File: src/rtl/nibble_serial_adder.sv
// Serial multi-word adder: one 4-bit ripple nibble adder reused over WIDTH/4 cycles,
// LSB nibble first, with the inter-nibble carry held in a flop.
module nibble_serial_adder #(
   parameter int unsigned WIDTH = 16
) (
   input  logic             clk,
   input  logic             rst_n,
   input  logic             in_valid,
   output logic             in_ready,
   input  logic [WIDTH-1:0] a,
   input  logic [WIDTH-1:0] b,
   input  logic             cin,
   output logic             out_valid,
   input  logic             out_ready,
   output logic [WIDTH-1:0] sum,
   output logic             cout,
   output logic             busy
);

   localparam int unsigned NIBBLES = WIDTH / 4;
   localparam int unsigned CNT_W   = (NIBBLES > 1) ? $clog2(NIBBLES) : 1;

   typedef enum logic [1:0] {
      S_IDLE = 2'd0,
      S_ADD  = 2'd1,
      S_DONE = 2'd2
   } state_e;

   state_e           state_q, state_d;
   logic [CNT_W-1:0] cnt_q, cnt_d;
   logic             carry_q, carry_d;
   logic [WIDTH-1:0] a_sh_q, a_sh_d;
   logic [WIDTH-1:0] b_sh_q, b_sh_d;
   logic [WIDTH-1:0] sum_q, sum_d;
   logic             cout_q, cout_d;

   logic [4:0] nib_sum;
   logic       accept;
   logic       last_nib;

   // Shared nibble adder: low nibbles of the operand shift registers plus held carry.
   assign nib_sum  = {1'b0, a_sh_q[3:0]} + {1'b0, b_sh_q[3:0]} + {4'b0000, carry_q};
   assign accept   = in_valid & in_ready;
   assign last_nib = (cnt_q == CNT_W'(NIBBLES - 1));

   // State register
   always_ff @(posedge clk) begin
      if (!rst_n) begin
         state_q <= S_IDLE;
      end else begin
         state_q <= state_d;
      end
   end

   // Next-state logic
   always_comb begin
      state_d = state_q;
      case (state_q)
         S_IDLE:  if (accept) state_d = S_ADD;
         S_ADD:   if (last_nib) state_d = S_DONE;
         S_DONE:  if (out_ready) state_d = S_IDLE;
         default: state_d = S_IDLE;
      endcase
   end

   // Outputs decoded from state; in_ready is also gated by reset so it reads 0 during reset
   always_comb begin
      in_ready  = (state_q == S_IDLE) & rst_n;
      out_valid = (state_q == S_DONE);
      busy      = (state_q != S_IDLE);
   end

   // Datapath next values
   always_comb begin
      cnt_d   = cnt_q;
      carry_d = carry_q;
      a_sh_d  = a_sh_q;
      b_sh_d  = b_sh_q;
      sum_d   = sum_q;
      cout_d  = cout_q;
      case (state_q)
         S_IDLE: begin
            if (accept) begin
               a_sh_d  = a;
               b_sh_d  = b;
               carry_d = cin;
               cnt_d   = '0;
            end
         end
         S_ADD: begin
            a_sh_d  = a_sh_q >> 4;
            b_sh_d  = b_sh_q >> 4;
            sum_d   = {nib_sum[3:0], sum_q[WIDTH-1:4]};
            carry_d = nib_sum[4];
            cnt_d   = cnt_q + CNT_W'(1);
            if (last_nib) cout_d = nib_sum[4];
         end
         default: begin
         end
      endcase
   end

   // Datapath registers
   always_ff @(posedge clk) begin
      if (!rst_n) begin
         cnt_q   <= '0;
         carry_q <= 1'b0;
         a_sh_q  <= '0;
         b_sh_q  <= '0;
         sum_q   <= '0;
         cout_q  <= 1'b0;
      end else begin
         cnt_q   <= cnt_d;
         carry_q <= carry_d;
         a_sh_q  <= a_sh_d;
         b_sh_q  <= b_sh_d;
         sum_q   <= sum_d;
         cout_q  <= cout_d;
      end
   end

   assign sum  = sum_q;
   assign cout = cout_q;

endmodule

File: config.mk
export PLATFORM = ihp-sg13g2
export DESIGN_NAME = nibble_serial_adder
export DESIGN_NICKNAME = d
export VERILOG_FILES = /design/src/rtl/nibble_serial_adder.sv
export SDC_FILE = /design/constraint.sdc
export NUM_CORES = 1
export LEC_CHECK = 0
export BUFFER_PORTS_ARGS = -buffer_cell sg13g2_buf_1
export CORE_MARGIN = 24
export CORE_UTILIZATION = 52
export DETAILED_ROUTE_END_ITERATION = 7
export HOLD_SLACK_MARGIN = 0.02
export PLACE_DENSITY = 0.77
export SYNTH_ARGS = -nofsm -noshare
export SYNTH_HDL_FRONTEND = slang
export SYNTH_SLANG_ARGS = --single-unit
File: constraint.sdc
create_clock -name clk -period 1.46 [get_ports clk]
set_input_delay 0.219 -clock clk [delete_from_list [all_inputs] [get_ports clk]]
set_output_delay 0.219 -clock clk [all_outputs]
set_load 0.005 [all_outputs]
==> flow_summary_export.csv <==
group,metric,value,unit
cts,clk_pin_slew,0.05,ns
synth,yosys_warnings,1,
worst_setup_path,cp_slowest_stage_delay,0.23,ns
cts,cts_setup_buffers,0,
worst_setup_path,crit_path_end_kind,"register",
timing,rsz0062_at_grt,"false",
cells_and_area,nNetsFinal,489,
routing,via_count,2458,
synth,post_synth_num_cell_types,24,
floorplanning,core,9210,um^2
worst_setup_path,r2r_cells,5,
global_routing,grt_pass1_wl,15200,um
worst_setup_path,required,1.58,ns
pwr,peakVddDrop,4.11,mV
synth,syn_inst,323,
worst_setup_path,reg2reg_setup_slack,0.27,ns
timing,tightest_slew,0.255,ns
worst_setup_path,reg2reg_to,"sum[15]$_SDFFE_PN0P_",
routing,dr.first_iter.drc_count,169,
global_routing,grt_pass1_vias,2450,
cells_and_area,layout_common_cells,"buf_1, nand2_1, dfrbpq_1, tiehi, nor2_1",
worst_setup_path,crit_buf_inv,0,
cells_and_area,syn2layout_area_growth,19.0,%
routing,routed_wl,9550,um
placement,gp_congestion,0.509,
floorplanning,rows,25,
worst_setup_path,worstPathArrival,1.31,ns
floorplanning,start_util,0.538,
timing,final-hold-violation-count,0,
floorplanning,die_area,21200,um^2
cts,root_buffer,"buf_4",
timing,final-max-slew-violation-count,0,
global_routing,grt_max_degree,9,
synth,avgSynthCellArea,15.3,um^2
floorplanning,fp.dieH,146,um
cells_and_area,final_common_cell,"buf_1",
cts,cts_buffer_depth,2,
floorplanning,dieWidth,146,um
cts,cts_tree,"done",
timing,period_minus_slack,1.19,ns
worst_setup_path,cp_max_fo,5,
cells_and_area,antenna_cells,0,
synth,yosysSeqAreaShare,0.534,
timing,setup-tns-final,0,ns
placement,dp_hpwl,7560,um
synth,syn_area,4950,um^2
floorplanning,tap-cell-count,0,
cells_and_area,multi_input_area,2040,um^2
routing,wl_per_cell,21.1,um
routing,detail-route-antenna-nets,0,
floorplanning,boundaryPins,57,
cts,clock_sink_count,54,
worst_setup_path,critPathLaunch,"a_sh_q[0]$_SDFFE_PN0P_",
routing,viasPerCell,5.44,
timing,drv_fanout,0,
worst_setup_path,worst-path-stages,5,
cts,hold_buffers,0,
cts,clk_latency,0.24,ns
cts,htreeDepth,3,
worst_hold_path,hold_depth,3,
global_routing,track_usage,0.0629,
pwr,p_leak,222,nW
cells_and_area,seqCellArea,2650,um^2
placement,io_buffers,56,
global_routing,antenna_found_initial,0,
worst_setup_path,crit_path_start_kind,"register",
cells_and_area,nFillCells,523,
worst_setup_path,slowest_stage,"dfrbpq_1",
routing,drc,0,
worst_setup_path,endpoint,"sum[15]$_SDFFE_PN0P_",
flow_run,max_cap_violations,0,
worst_setup_path,crit_family,"compound AO/OA/AOI/OAI gates",
worst_setup_path,r2r-start,"a_sh_q[0]$_SDFFE_PN0P_",
routing,firstDrtPassIters,4,
timing,relSlewSlack,0.898,
worst_setup_path,path_class,"reg -> reg",
timing,clock_skew,0.00345,ns
timing,fin_crit_sh,0.813,
cts,cts_buffers,9,
timing,fmax,0.843,GHz
global_routing,grt_overflow_total,0,
cells_and_area,final_util,0.640,
worst_hold_path,hold_path_class,"in -> reg",
pwr,powerDensity,505,nW/um^2
worst_setup_path,crit_chain,"o21ai_1 > a221oi_1 > nor3_1 > mux2_1 > nand2_1",
cts,cts_resized,0,
cells_and_area,drive_above_1_share,0.0288,
timing,setup_viol,0,
run_status,status,"finished clean",
synth,ys_ff_latch,54,
metrics by stage:
stage	cell area (um^2)	power, mW	setup WS, ns	instances	hold slack [ns]
detailed placement	5760	2.47	0.246	441	0.288
floorplan	5340	2.38	0.492	376	0.284
CTS	5900	3.00	0.255	452	0.143
finish	5900	2.98	0.273	452	0.158
global placement	5760	2.46	0.280	441	0.285
global route	5900	3.11	0.150	452	0.147
layout make-up:
class | instances | area share
inverters | 8 | 0.00738
tie cells | 54 | 0.0665
multi-input cells | 238 | 0.346
flip-flops and latches | 54 | 0.449
repair buffers | 87 | 0.107
clock inverters | 2 | 0.00185
clock buffers | 9 | 0.0222
worst register-to-register path: stages, from the launching register on:
cell      delay [ns]
dfrbpq_1        0.23
o21ai_1         0.22
a221oi_1        0.17
nor3_1          0.22
mux2_1          0.21
nand2_1         0.03
kinds of logic (layout without fill, tap and decap cells):
family                    Yosys count  in the layout  share of synthesized area
xor gates and xnor gates            7              7                     0.0205
and+or+nand+nor                   168            168                      0.267
AOI/OAI and AO/OA                  61             61                      0.118
muxes                               2              2                    0.00733
other                               1             54                    0.00147
buffers and inverters              30            106                     0.0524
DFF                                54             54                      0.534
Yosys cell counts:
cell       n  area (um^2)
a21oi_1   19          172
nand2_1   80          581
a22oi_1   10          108
buf_8      2         47.2
and3_1     2         25.4
buf_2      9         81.6
buf_4      1         14.5
nor2_2     2         21.8
xnor2_1    6         87.1
dfrbpq_1  54         2650
nand3_1   29          263
nor2b_2    1         12.7
nand4_1    1         10.9
a221oi_1   2         29.0
nand2b_1   2         18.1
o21ai_1   30          272
nor2_1    41          298
xor2_1     1         14.5
nor3_1     5         45.4
inv_1      8         43.5
buf_1     10         72.6
tiehi      1         7.26
or2_1      5         45.4
mux2_1     2         36.3
power breakdown:
group / switching (mW) / internal, mW / total, mW
Clock: 0.300 / 0.231 / 0.531
Combinational: 0.181 / 0.112 / 0.293
Sequential: 0.0454 / 2.11 / 2.15
state kept, by name (all words and copies together), names as in the netlist:
signal,cells
a_sh_q,16
b_sh_q,16
state_q,2
cout,1
carry_q,1
cnt_q,2
sum,16
layer usage:
layer / wire (um) / global-route usage
Metal5: 0 / 0
Metal4: 248 / 0.000214
Metal3: 4030 / 0.0912
Metal2: 5270 / 0.169
worst min-delay path by stage:
stage | start | endpoint | slack (ns)
after CTS | a[14] | a_sh_q[14]$_SDFFE_PN0P_ | 0.14
after floorplan | sum[14]$_SDFFE_PN0P_ | sum[14]$_SDFFE_PN0P_ | 0.28
final | a[14] | a_sh_q[14]$_SDFFE_PN0P_ | 0.16
after global routing | a[12] | a_sh_q[12]$_SDFFE_PN0P_ | 0.15
after global placement | sum[3]$_SDFFE_PN0P_ | sum[3]$_SDFFE_PN0P_ | 0.28
after detailed placement | sum[3]$_SDFFE_PN0P_ | sum[3]$_SDFFE_PN0P_ | 0.29
(Power assumes the default switching activity.)
